`src/rtl/hazard_controller.sv`:
```
// rtl/hazard_controller.sv - stall/flush sequencer for the 5-stage pipeline
//
// Purpose: detects load-use hazards and taken branches in ID, freezes the
// pipeline while data memory is busy, and traps into ERROR after a memory
// timeout. It also keeps saturating stall and flush performance counters.
//
// Ports:
//   CLOCK, RESET          rising-edge clock, synchronous active-high reset
//   ID_Rs/ID_Rt/ID_Uses*  source operands of the instruction in ID
//   IDEXE_*               load/writeback info of the instruction in EXE
//   BranchTaken           branch/jump resolved taken in ID
//   MemReq, MemReady      MEM stage access handshake
//   PCWrite, STALL_*, FLUSH_*  pipeline control (combinational, Mealy)
//   MemTimeout            sticky timeout flag
//   State_OUT             0 RUN, 1 MEMWAIT, 2 ERROR
//   StallCycles, FlushCount  saturating performance counters
module hazard_controller #(
  parameter int MEM_TIMEOUT = 64,
  parameter int CNT_W       = 16
) (
  input  logic             CLOCK,
  input  logic             RESET,
  input  logic [4:0]       ID_Rs,
  input  logic [4:0]       ID_Rt,
  input  logic             ID_UsesRs,
  input  logic             ID_UsesRt,
  input  logic             IDEXE_MemRead,
  input  logic [4:0]       IDEXE_WriteRegister,
  input  logic             IDEXE_WriteEnable,
  input  logic             BranchTaken,
  input  logic             MemReq,
  input  logic             MemReady,
  output logic             PCWrite,
  output logic             STALL_IFID,
  output logic             FLUSH_IFID,
  output logic             STALL_IDEXE,
  output logic             FLUSH_IDEXE,
  output logic             STALL_EXEMEM,
  output logic             MemTimeout,
  output logic [1:0]       State_OUT,
  output logic [CNT_W-1:0] StallCycles,
  output logic [CNT_W-1:0] FlushCount
);

  localparam int WAIT_W = $clog2(MEM_TIMEOUT + 1);
  localparam logic [WAIT_W-1:0] TIMEOUT_VAL = WAIT_W'(MEM_TIMEOUT);

  typedef enum logic [1:0] {
    RUN     = 2'd0,
    MEMWAIT = 2'd1,
    ERROR   = 2'd2
  } state_t;

  state_t            state;
  logic [WAIT_W-1:0] waitCount;
  logic              loadUse;
  logic              memWait;
  logic              freeze;

  assign State_OUT = state;

  always_comb begin
    // Register 0 is hardwired, so a load targeting it can never create a hazard.
    loadUse = IDEXE_MemRead && IDEXE_WriteEnable && (IDEXE_WriteRegister != 5'd0) &&
              ((ID_UsesRs && (ID_Rs == IDEXE_WriteRegister)) ||
               (ID_UsesRt && (ID_Rt == IDEXE_WriteRegister)));
    memWait = MemReq && !MemReady;
    // In MEMWAIT the release cycle (memWait low) is not frozen, so freeze
    // depends only on memWait outside ERROR.
    freeze  = (state == ERROR) || memWait;

    PCWrite      = 1'b1;
    STALL_IFID   = 1'b0;
    FLUSH_IFID   = 1'b0;
    STALL_IDEXE  = 1'b0;
    FLUSH_IDEXE  = 1'b0;
    STALL_EXEMEM = 1'b0;

    if (RESET) begin
      PCWrite     = 1'b0;
      FLUSH_IFID  = 1'b1;
      FLUSH_IDEXE = 1'b1;
    end else if (freeze) begin
      PCWrite      = 1'b0;
      STALL_IFID   = 1'b1;
      STALL_IDEXE  = 1'b1;
      STALL_EXEMEM = 1'b1;
    end else if (loadUse) begin
      // One bubble: hold IF/ID and PC, let the load advance, and insert a
      // nop into ID/EXE. A same-cycle branch used stale operands, so it is dropped.
      PCWrite     = 1'b0;
      STALL_IFID  = 1'b1;
      FLUSH_IDEXE = 1'b1;
    end else if (BranchTaken) begin
      FLUSH_IFID = 1'b1;
    end
  end

  always_ff @(posedge CLOCK) begin
    if (RESET) begin
      state       <= RUN;
      waitCount   <= '0;
      MemTimeout  <= 1'b0;
      StallCycles <= '0;
      FlushCount  <= '0;
    end else begin
      if (!PCWrite && (StallCycles != {CNT_W{1'b1}})) begin
        StallCycles <= StallCycles + 1'b1;
      end
      if ((FLUSH_IFID || FLUSH_IDEXE) && (FlushCount != {CNT_W{1'b1}})) begin
        FlushCount <= FlushCount + 1'b1;
      end

      case (state)
        RUN: begin
          if (memWait) begin
            state     <= MEMWAIT;
            waitCount <= WAIT_W'(1);
          end
        end
        MEMWAIT: begin
          if (!memWait) begin
            state     <= RUN;
            waitCount <= '0;
          end else if (waitCount == TIMEOUT_VAL) begin
            state      <= ERROR;
            MemTimeout <= 1'b1;
          end else begin
            waitCount <= waitCount + 1'b1;
          end
        end
        ERROR: begin
          state <= ERROR;
        end
        default: begin
          state     <= RUN;
          waitCount <= '0;
        end
      endcase
    end
  end

endmodule

```
`config.mk`:
```
export PLATFORM = ihp-sg13g2
export DESIGN_NAME = hazard_controller
export DESIGN_NICKNAME = d
export VERILOG_FILES = /design/src/rtl/hazard_controller.sv
export SDC_FILE = /design/constraint.sdc
export NUM_CORES = 1
export LEC_CHECK = 0
export BUFFER_PORTS_ARGS = -buffer_cell sg13g2_buf_2
export CORE_ASPECT_RATIO = 0.8
export CORE_UTILIZATION = 30
export CTS_BUF_LIST = sg13g2_buf_8
export CTS_CLUSTER_SIZE = 7
export DETAILED_ROUTE_END_ITERATION = 6
export HOLD_SLACK_MARGIN = 0.12
export MAX_ROUTING_LAYER = Metal4
export SLEW_MARGIN = 20
export SYNTH_ARGS = -nofsm -noshare
export SYNTH_HDL_FRONTEND = slang
export SYNTH_SLANG_ARGS = --single-unit
export TNS_END_PERCENT = 30
```
`constraint.sdc`:
```
create_clock -name CLOCK -period 1.9 [get_ports CLOCK]
set_input_delay 0.57 -clock CLOCK [delete_from_list [all_inputs] [get_ports CLOCK]]
set_output_delay 0.57 -clock CLOCK [all_outputs]
set_load 0.005 [all_outputs]
```
==> run_results.csv, run 1 <==
group,metric,value,unit
outcome,run_status,"finished with violations",
outcome,violations,"setup timing",
sta,rsz0062_at_grt,"true",
synthesis,syn_area,4612,um2
place,dpl.hpwl,7.797,mm
setup_path,cpPeakStageDelay,0.16,ns
detailed_routing,drt-initial-drc-count,137,
detailed_routing,antenna_left,0,
setup_path,path_class,"primary input to output port",
sta,period_needed,1.972,ns
floorplan,die_w,173.6,um
grt,grt_max_degree,9,
synthesis,seq_area_frac_synth,44.61,%
sta,maxSlewHeadroom,88.72,%
worst_hold_path,hp-class,"register to register",
synthesis,ys_top_cells_by_area,"dfrbpq_1 (45%), a21oi_1 (5.5%), or3_1 (4.1%)",
grt,grt_pass1_wl,15.36,mm
power,p_leak,564.1,nW
floorplan,core_area,14630,um2
setup_path,critical-path-slowest-cell,"nor4_2",
sta,hold_viol,0,
setup_path,crit_top_cell,"buf_2",
setup_path,cp.required,1.33,ns
cells_and_area,fin_area,6000,um2
detailed_routing,viasPerCell,5.517,
detailed_routing,metal3_wirelength,4.208,mm
cells_and_area,drive_gt1_share,19.11,%
synthesis,synth-seq-cells,42,
power,power_density,326.6,nW/um2
grt,antenna_found_initial,0,
cells_and_area,fin_nets,449,
cells_and_area,antennaDiodeCount,0,
place,place.port_buffers,64,
cts,clock_latency,0.17,ns
sta,drv_fanout,0,
floorplan,initial_utilization,31.52,%
detailed_routing,totalWireLength,9.653,mm
cells_and_area,final_util,41.01,%
floorplan,die_y,145.9,um
grt,grt-ovfl-total,0,
cells_and_area,syn_to_final_growth,30.09,%
floorplan,n_tap_cell,0,
cts,clk_pin_slew_worst_paths,0.03,ns
sta,fin_skew,0.002231,ns
sta,period_share,103.8,%
detailed_routing,highest_layer,"Metal4",
floorplan,io_pins,65,
cts,cts.sinks,42,
detailed_routing,first_pass_iters,4,
setup_path,cp_data_arrival_time,1.40,ns
synthesis,synth_top_area_share,44.61,%
cts,cts-root-buf,"buf_8",
sta,layout_setup_ws,-0.07187,ns
grt,track_usage,7.294,%
detailed_routing,vias,2367,
detailed_routing,post-route-drc-count,0,
cts,cts_tree,"done",
floorplan,dieArea,25330,um2
sta,fin_setup_tns,-0.2289,ns
cells_and_area,nFillCells,938,
sta,tightestPinTransition,0.2828,ns
sta,fmax,507.1,MHz
grt,grt_pass1_vias,2456,
setup_path,critPathLaunchType,"primary input",
floorplan,num_rows,28,
sta,final-max-slew-violation-count,0,
setup_path,crit_chain,"buf_8 -> xor2_1 -> nor4_2 -> a22oi_1 -> o21ai_1 -> buf_2 -> and2_1 -> buf_2",
sta,setup_violations,4,
detailed_routing,wl_per_cell,22.50,um
place,post-place-ws,-0.09191,ns
cts,clk_path_buf_depth,2,
setup_path,end_kind,"output port",
cts,numCtsBuffers,9,
synthesis,yosysWarningCount,1,
place,placed_cell_area,5608,um2
cts,hold_buffers,0,
synthesis,synthCells,290,
power,irDropWorstVdd,0.007827,V
place,place.gp.congestion,0.6278,
detailed_routing,wl_metal4,39,um
synthesis,synth_cell_types,31,
synthesis,synth_top_cell_by_area,"dfrbpq_1",
detailed_routing,wirelength_metal2,5.406,mm
cts,htree_levels,3,
synthesis,postSynthAreaPerCell,15.90,um2
run,maxCapViolCount,0,
sta,whs,0.2941,ns
setup_path,cp_max_fo,4,
==> layer usage <==
| layer | GRT usage (%) | up-vias |
|---|---|---|
| Metal1 | - | 1306 |
| Metal2 | 13.07 | 1053 |
| Metal3 | 8.437 | 8 |
| Metal4 | 0 | 0 |
| Metal5 | - | - |
==> cells by family after synthesis <==
logic type	count (synthesis)	synth area share, %
xor gates and xnor gates	18	5.665
and+or+nand+nor	136	30.17
muxes	4	1.574
other	1	0.1574
DFF	42	44.61
buffers and inverters	28	4.681
AOI/OAI and AO/OA	61	13.14
==> state kept, by name (all words and copies together), names as in the netlist <==
signal,flops
FlushCount,16
MemTimeout,1
StallCycles,16
State_OUT,2
waitCount,7
==> synth_stat cells (all sizes together) <==
cell type / count
o21ai: 21
a21oi: 28
nor2b: 6
nor2: 16
dfrbpq: 42
nand3b: 4
nor3: 6
nand2b: 5
a22oi: 2
a21o: 3
a221oi: 7
nand2: 12
nand3: 19
xnor2: 9
buf: 13
and2: 20
or4: 4
inv: 15
and3: 4
or2: 2
xor2: 9
or3: 15
and4: 7
nand4: 11
mux2: 4
nor4: 5
tiehi: 1
==> timing repair <==
action | in CTS | in global routing
gates resized for setup | 9 | 1
pin swaps | 9 | 0
endpoints found under the setup margin | 4 | 5
setup buffers | 2 | 0
endpoints found under the hold margin | 0 | 0
==> worst max-delay path: cells and delay by family <==
kind | cells | cell delay [ns]
AOI/OAI and AO/OA | 2 | 0.23
buffers and inverters | 3 | 0.24
and+or+nand+nor | 2 | 0.25
xor gates and xnor gates | 1 | 0.10
==> cell usage in the layout, fill, tap and decap left out, types with 11 or more instances in the layout <==
| cell type | netlist | final |
|---|---|---|
| buf_8 | 2 | 17 |
| buf_2 | 4 | 59 |
| o21ai_1 | 21 | 21 |
| nor2_1 | 16 | 16 |
| dfrbpq_1 | 42 | 42 |
| or3_1 | 15 | 15 |
| nand3_1 | 19 | 19 |
| nand2_1 | 12 | 12 |
| and2_1 | 20 | 20 |
| buf_1 | 7 | 28 |
| a21oi_1 | 28 | 28 |
| tiehi | 1 | 42 |
| inv_1 | 15 | 21 |
| nand4_1 | 11 | 11 |
==> path summary, 6_finish.rpt <==
kind / startpoint / endpoint / slack [ns] / cells past startpoint
max reg2reg: FlushCount[1]$_SDFFE_PP0P_ / FlushCount[7]$_SDFFE_PP0P_ / 0.34 / 7
min: MemTimeout$_SDFFE_PP0P_ / MemTimeout$_SDFFE_PP0P_ / 0.29 / 2
min reg2reg: MemTimeout$_SDFFE_PP0P_ / MemTimeout$_SDFFE_PP0P_ / 0.29 / 2
max: IDEXE_WriteRegister[3] / STALL_IFID / -0.07 / 8
==> power breakdown <==
group          switching (mW)  internal [mW]  total (mW)
Clock                   0.242          0.357       0.600
Combinational          0.0740         0.0723       0.146
Sequential            0.00683           1.21        1.21
Total                   0.322           1.64        1.96
==> through the flow <==
| step | instances | total power [mW] |
|---|---|---|
| 6_report | 429 | 1.960 |
| 5_1_grt | 429 | 2.033 |
| 4_1_cts | 429 | 1.980 |
| 3_5_place_dp | 412 | 1.358 |
| 3_3_place_gp | 412 | 1.355 |
| 2_1_floorplan | 331 | 1.302 |
==> final cells by class <==
type	count	area (um2)	area share, %
Clock inverter	6	32.66	0.5443
Sequential cell	42	2058	34.29
Timing Repair Buffer	96	972.5	16.21
Inverter	15	81.65	1.361
Tie cell	42	304.8	5.080
Multi-Input combinational cell	219	2339	38.98
Clock buffer	9	212.3	3.538
(Power assumes the default switching activity.)
==> run 2, diff against run 1 <==
--- a/config.mk
+++ b/config.mk
@@ -7,12 +7,14 @@
 export LEC_CHECK = 0
 export BUFFER_PORTS_ARGS = -buffer_cell sg13g2_buf_2
 export CORE_ASPECT_RATIO = 0.8
-export CORE_UTILIZATION = 30
+export CORE_MARGIN = 20
+export CORE_UTILIZATION = 40
 export CTS_BUF_LIST = sg13g2_buf_8
 export CTS_CLUSTER_SIZE = 7
 export DETAILED_ROUTE_END_ITERATION = 6
 export HOLD_SLACK_MARGIN = 0.12
 export MAX_ROUTING_LAYER = Metal4
+export PLACE_DENSITY = 0.72
 export SLEW_MARGIN = 20
 export SYNTH_ARGS = -nofsm -noshare
 export SYNTH_HDL_FRONTEND = slang
==> run_results.csv, run 2 (synthesized netlist as in run 1, its figures left out) <==
group,metric,value,unit
outcome,run_status,"finished with violations",
outcome,violations,"setup timing",
detailed_routing,post-route-drc-count,0,
cells_and_area,layoutNonFillerInstCount,433,
setup_path,critPathLaunchType,"primary input",
grt,grt-ovfl-total,0,
setup_path,r2r_end,"StallCycles[10]$_SDFFE_PP0P_",
setup_path,cp_data_arrival_time,1.46,ns
cells_and_area,fin_area,6093,um2
grt,grt_max_degree,9,
setup_path,r2r_slack,0.44,ns
detailed_routing,vias,2464,
power,irDropWorstVdd,0.006120,V
sta,hold_viol,0,
sta,maxSlewHeadroom,88.24,%
detailed_routing,totalWireLength,9.878,mm
cells_and_area,drive_gt1_share,19.63,%
cts,cts_tree,"done",
floorplan,io_pins,65,
cells_and_area,nFillCells,620,
place,dpl.hpwl,7.693,mm
place,dp.cells,412,
cells_and_area,syn_to_final_growth,32.10,%
cells_and_area,most-common-layout-cells,"buf_2 (61), dfrbpq_1 (42), tiehi (42), buf_1 (30), a21oi_1 (27)",
power,power_density,323.6,nW/um2
setup_path,end_kind,"output port",
cells_and_area,reg.largest.list,"FlushCount (16), StallCycles (16), waitCount (7)",
detailed_routing,viasPerCell,5.691,
sta,fin_setup_tns,-0.4387,ns
cts,cts.sinks,42,
setup_path,reg2reg_from,"StallCycles[1]$_SDFFE_PP0P_",
power,p_leak,327.5,nW
floorplan,n_tap_cell,0,
place,place.port_buffers,64,
setup_path,cp.required,1.33,ns
worst_hold_path,hp-class,"register to register",
cts,cts-root-buf,"buf_8",
power,finalPower,1.971,mW
cts,htree_levels,3,
floorplan,die_w,160.1,um
cts,clk_pin_slew_worst_paths,0.03,ns
setup_path,crit_top_cell,"buf_2",
setup_path,critical-path-slowest-cell,"nor4_2",
grt,grt_pass1_wl,15.54,mm
cells_and_area,antennaDiodeCount,0,
setup_path,ff2ff_path_depth,6,
sta,fin_skew,0.001451,ns
sta,period_share,106.8,%
setup_path,crit_chain,"buf_8 -> xor2_1 -> nor4_2 -> a22oi_1 -> o21ai_1 -> buf_2 -> and2_1 -> buf_2",
sta,fmax,492.9,MHz
detailed_routing,drt-initial-drc-count,139,
setup_path,path_class,"primary input to output port",
cells_and_area,fin_nets,453,
sta,final-max-slew-violation-count,0,
floorplan,die_y,136.0,um
cts,clock_latency,0.17,ns
run,maxCapViolCount,0,
cts,numCtsBuffers,9,
floorplan,core_area,10840,um2
sta,setup_violations,4,
sta,drv_fanout,0,
floorplan,num_rows,24,
cells_and_area,final_util,56.19,%
sta,whs,0.2964,ns
worst_hold_path,min_path_cells,2,
grt,antenna_found_initial,0,
worst_hold_path,min_to,"MemTimeout$_SDFFE_PP0P_",
cts,hold_buffers,0,
cells_and_area,final_common_cell,"buf_2",
place,place.gp.congestion,0.7075,
detailed_routing,antenna_left,0,
detailed_routing,first_pass_iters,4,
setup_path,cpPeakStageDelay,0.18,ns
grt,track_usage,8.720,%
place,post-place-ws,-0.1391,ns
detailed_routing,wl_per_cell,22.81,um
place,placed_cell_area,5579,um2
cts,clk_path_buf_depth,2,
worst_hold_path,min-delay-start,"MemTimeout$_SDFFE_PP0P_",
sta,period_needed,2.029,ns
sta,tightestPinTransition,0.2949,ns
grt,grt_pass1_vias,2514,
sta,layout_setup_ws,-0.1290,ns
floorplan,initial_utilization,42.54,%
setup_path,cp_max_fo,2,
sta,rsz0062_at_grt,"true",
floorplan,dieArea,21770,um2
-- run 2: cell types whose count changed in the layout (fill, tap and decap cells not counted), sizes merged --
cell  before  now
buf      105  109
-- run 2: layer usage --
| layer | up-vias | track usage [%] | routed length (um) |
|---|---|---|---|
| Metal5 | - | - | 0 |
| Metal4 | 0 | 0 | 97 |
| Metal3 | 22 | 9.956 | 4472 |
| Metal2 | 1128 | 15.75 | 5308 |
| Metal1 | 1314 | - | - |
-- run 2: repair_timing --
item	in CTS	in global routing
setup endpoints to repair	4	21
setup buffers	7	4
gates resized for setup	8	10
pin swaps	9	12
gates cloned	0	0
-- run 2: how the worst max path moves through the flow --
stage	cells past startpoint	to	startpoint	slack, ns
4_1_cts	8	STALL_IFID	ID_Rs[2]	-0.1
5_1_grt	8	STALL_IFID	ID_Rs[1]	-0.21
3_5_place_dp	8	STALL_IFID	IDEXE_WriteRegister[1]	-0.14
6_report	8	STALL_IFID	ID_Rs[1]	-0.13
2_1_floorplan	6	STALL_IFID	IDEXE_WriteRegister[2]	-0.03
3_3_place_gp	8	STALL_IFID	IDEXE_WriteRegister[2]	-0.10
-- run 2: area by class of cell --
class	instances	area, um2	area share, %
inverter	15	81.65	1.340
timing repair buffer	100	1061	17.42
clock buffer	9	212.3	3.484
clock inverter	6	32.66	0.5360
multi-input combinational	219	2342	38.45
tie	42	304.8	5.003
sequential	42	2058	33.77
-- run 2: critical path: cells and delay by family --
kind,cells,cell delay [ns]
buffers and inverters,3,0.24
AO/OA/AOI/OAI,2,0.27
AND/OR/NAND/NOR,2,0.27
XOR/XNOR,1,0.11
-- run 2: where the power goes --
group / switching (mW) / internal, mW / total, mW
sequential: 0.00664 / 1.21 / 1.21
clock: 0.245 / 0.357 / 0.602
combinational: 0.0766 / 0.0788 / 0.155
==> run 3, diff against run 2 <==
--- a/config.mk
+++ b/config.mk
@@ -8,15 +8,14 @@
 export BUFFER_PORTS_ARGS = -buffer_cell sg13g2_buf_2
 export CORE_ASPECT_RATIO = 0.8
 export CORE_MARGIN = 20
-export CORE_UTILIZATION = 40
+export CORE_UTILIZATION = 51
 export CTS_BUF_LIST = sg13g2_buf_8
 export CTS_CLUSTER_SIZE = 7
 export DETAILED_ROUTE_END_ITERATION = 6
 export HOLD_SLACK_MARGIN = 0.12
 export MAX_ROUTING_LAYER = Metal4
-export PLACE_DENSITY = 0.72
+export PLACE_DENSITY = 0.87
 export SLEW_MARGIN = 20
 export SYNTH_ARGS = -nofsm -noshare
 export SYNTH_HDL_FRONTEND = slang
 export SYNTH_SLANG_ARGS = --single-unit
-export TNS_END_PERCENT = 30
==> run_results.csv, run 3 (synthesized netlist as in run 1, its figures left out) <==
group,metric,value,unit
outcome,run_status,"finished with violations",
outcome,violations,"setup timing",
cts,hold_buffers,0,
detailed_routing,wl_metal4,426,um
cts,htree_levels,3,
detailed_routing,wl_per_cell,23.29,um
cells_and_area,drive_gt1_share,20.05,%
detailed_routing,antenna_left,0,
place,dpl.hpwl,7.929,mm
setup_path,cp_data_arrival_time,1.48,ns
cells_and_area,reg.largest.list,"FlushCount (16), StallCycles (16), waitCount (7)",
setup_path,critPathLaunchType,"primary input",
cells_and_area,sequential_cell_area,2058,um2
cells_and_area,fin_area,5949,um2
worst_hold_path,min-delay-start,"MemTimeout$_SDFFE_PP0P_",
setup_path,critical-path-slowest-cell,"o21ai_1",
cts,clock_latency,0.17,ns
detailed_routing,post-route-drc-count,0,
sta,drv_fanout,0,
detailed_routing,vias,2493,
cells_and_area,final_common_cell,"buf_2",
run,maxCapViolCount,0,
cells_and_area,multi_input_area,2342,um2
sta,maxSlewHeadroom,88.33,%
detailed_routing,totalWireLength,9.874,mm
floorplan,n_tap_cell,0,
floorplan,die_w,146.3,um
place,dp.cells,407,
cts,clk_path_buf_depth,2,
setup_path,cp_max_fo,4,
setup_path,cpPeakStageDelay,0.20,ns
sta,fin_skew,0.001695,ns
cells_and_area,syn_to_final_growth,28.99,%
cells_and_area,layoutNonFillerInstCount,424,
setup_path,critPathLaunch,"IDEXE_WriteRegister[1]",
power,p_leak,189.6,nW
sta,period_share,107.7,%
floorplan,num_rows,21,
grt,antenna_found_initial,0,
cts,cts.sinks,42,
sta,tightestPinTransition,0.2926,ns
cells_and_area,most-common-layout-cells,"buf_2 (61), dfrbpq_1 (42), tiehi (42), a21oi_1 (28)",
sta,hold_viol,0,
setup_path,cp.required,1.33,ns
cells_and_area,nFillCells,402,
setup_path,end_kind,"output port",
floorplan,core_area,8421,um2
sta,setup_violations,4,
worst_hold_path,hp-class,"register to register",
sta,whs,0.3006,ns
grt,track_usage,10.24,%
cts,cts-root-buf,"buf_8",
grt,grt_pass1_vias,2449,
cts,numCtsBuffers,9,
setup_path,path_class,"primary input to output port",
place,placed_cell_area,5545,um2
floorplan,die_y,125.1,um
grt,grt-ovfl-total,0,
floorplan,dieArea,18300,um2
detailed_routing,wirelength_metal2,5.279,mm
cells_and_area,fin_nets,444,
sta,layout_setup_ws,-0.1458,ns
detailed_routing,drt-initial-drc-count,134,
setup_path,crit_chain,"buf_8 -> xor2_1 -> nor4_2 -> a22oi_1 -> o21ai_1 -> buf_2 -> nor2_2 -> buf_2",
grt,grt_pass1_wl,15.44,mm
cells_and_area,final_util,70.65,%
cells_and_area,antennaDiodeCount,0,
power,irDropWorstVdd,0.004188,V
cts,cts_tree,"done",
sta,final-max-slew-violation-count,0,
detailed_routing,viasPerCell,5.880,
detailed_routing,metal3_wirelength,4.168,mm
setup_path,r2r_slack,0.34,ns
sta,fmax,488.8,MHz
sta,period_needed,2.046,ns
place,place.port_buffers,64,
power,power_density,327.1,nW/um2
floorplan,io_pins,65,
place,place.gp.congestion,0.7031,
setup_path,reg2reg_from,"StallCycles[2]$_SDFFE_PP0P_",
setup_path,crit_top_cell,"buf_2",
setup_path,crit_buf_inv,3,
floorplan,initial_utilization,54.77,%
grt,grt_max_degree,9,
setup_path,cp_top_family,"compound AO/OA/AOI/OAI gates",
detailed_routing,first_pass_iters,4,
cts,clk_pin_slew_worst_paths,0.03,ns
sta,rsz0062_at_grt,"true",
[run 3: cell types whose count changed in the layout (fill, tap and decap cells not counted), sizes merged]
| cell | change |
|---|---|
| buf | -9 |
[run 3: path summary, 6_finish.rpt]
| check | endpoint | cells past startpoint |
|---|---|---|
| worst max-delay path | PCWrite | 8 |
| worst min-delay path | MemTimeout$_SDFFE_PP0P_ | 2 |
| worst max register to register | StallCycles[5]$_SDFFE_PP0P_ | 7 |
| worst min register to register | MemTimeout$_SDFFE_PP0P_ | 2 |
[run 3: timing repair]
item	CTS	global route
cloned	0	0
setup endpoints to repair	4	4
resized for setup	8	5
setup buffers	3	0
pin swaps	8	6
[run 3: metrics by stage]
step	TNS [ns]	power (mW)	setup WS, ns
finish	-0.4247	1.946	-0.1458
detailed placement	-0.5891	1.349	-0.1818
global placement	-0.4645	1.344	-0.1406
global route	-0.6908	2.001	-0.2118
floorplan	-0.02983	1.302	-0.02983
CTS	-0.4998	1.951	-0.1593
[run 3: layout make-up]
| class | instances | area share [%] |
|---|---|---|
| clock buffer | 9 | 3.568 |
| clock inverter | 6 | 0.5489 |
| inverter | 15 | 1.372 |
| multi-input combinational | 219 | 39.37 |
| sequential | 42 | 34.58 |
| tie | 42 | 5.124 |
| timing repair buffer | 91 | 15.43 |
[run 3: per-layer routing]
layer   vias up  track usage, %  part of all wire (%)
Metal1     1296               -                     -
Metal5        -               -                     0
Metal4        0               0                   4.3
Metal3       86           11.04                    42
Metal2     1111           19.42                    53
[run 3: worst min-delay path: stages (launching register included)]
cell,delay (ns)
dfrbpq_1,0.18
inv_1,0.03
a21oi_1,0.05
[run 3: where the power goes]
part	internal (mW)	switching, mW	total [mW]
clock network	0.357	0.232	0.589
registers	1.21	0.00719	1.21
logic	0.0679	0.0741	0.142
total	1.63	0.313	1.95
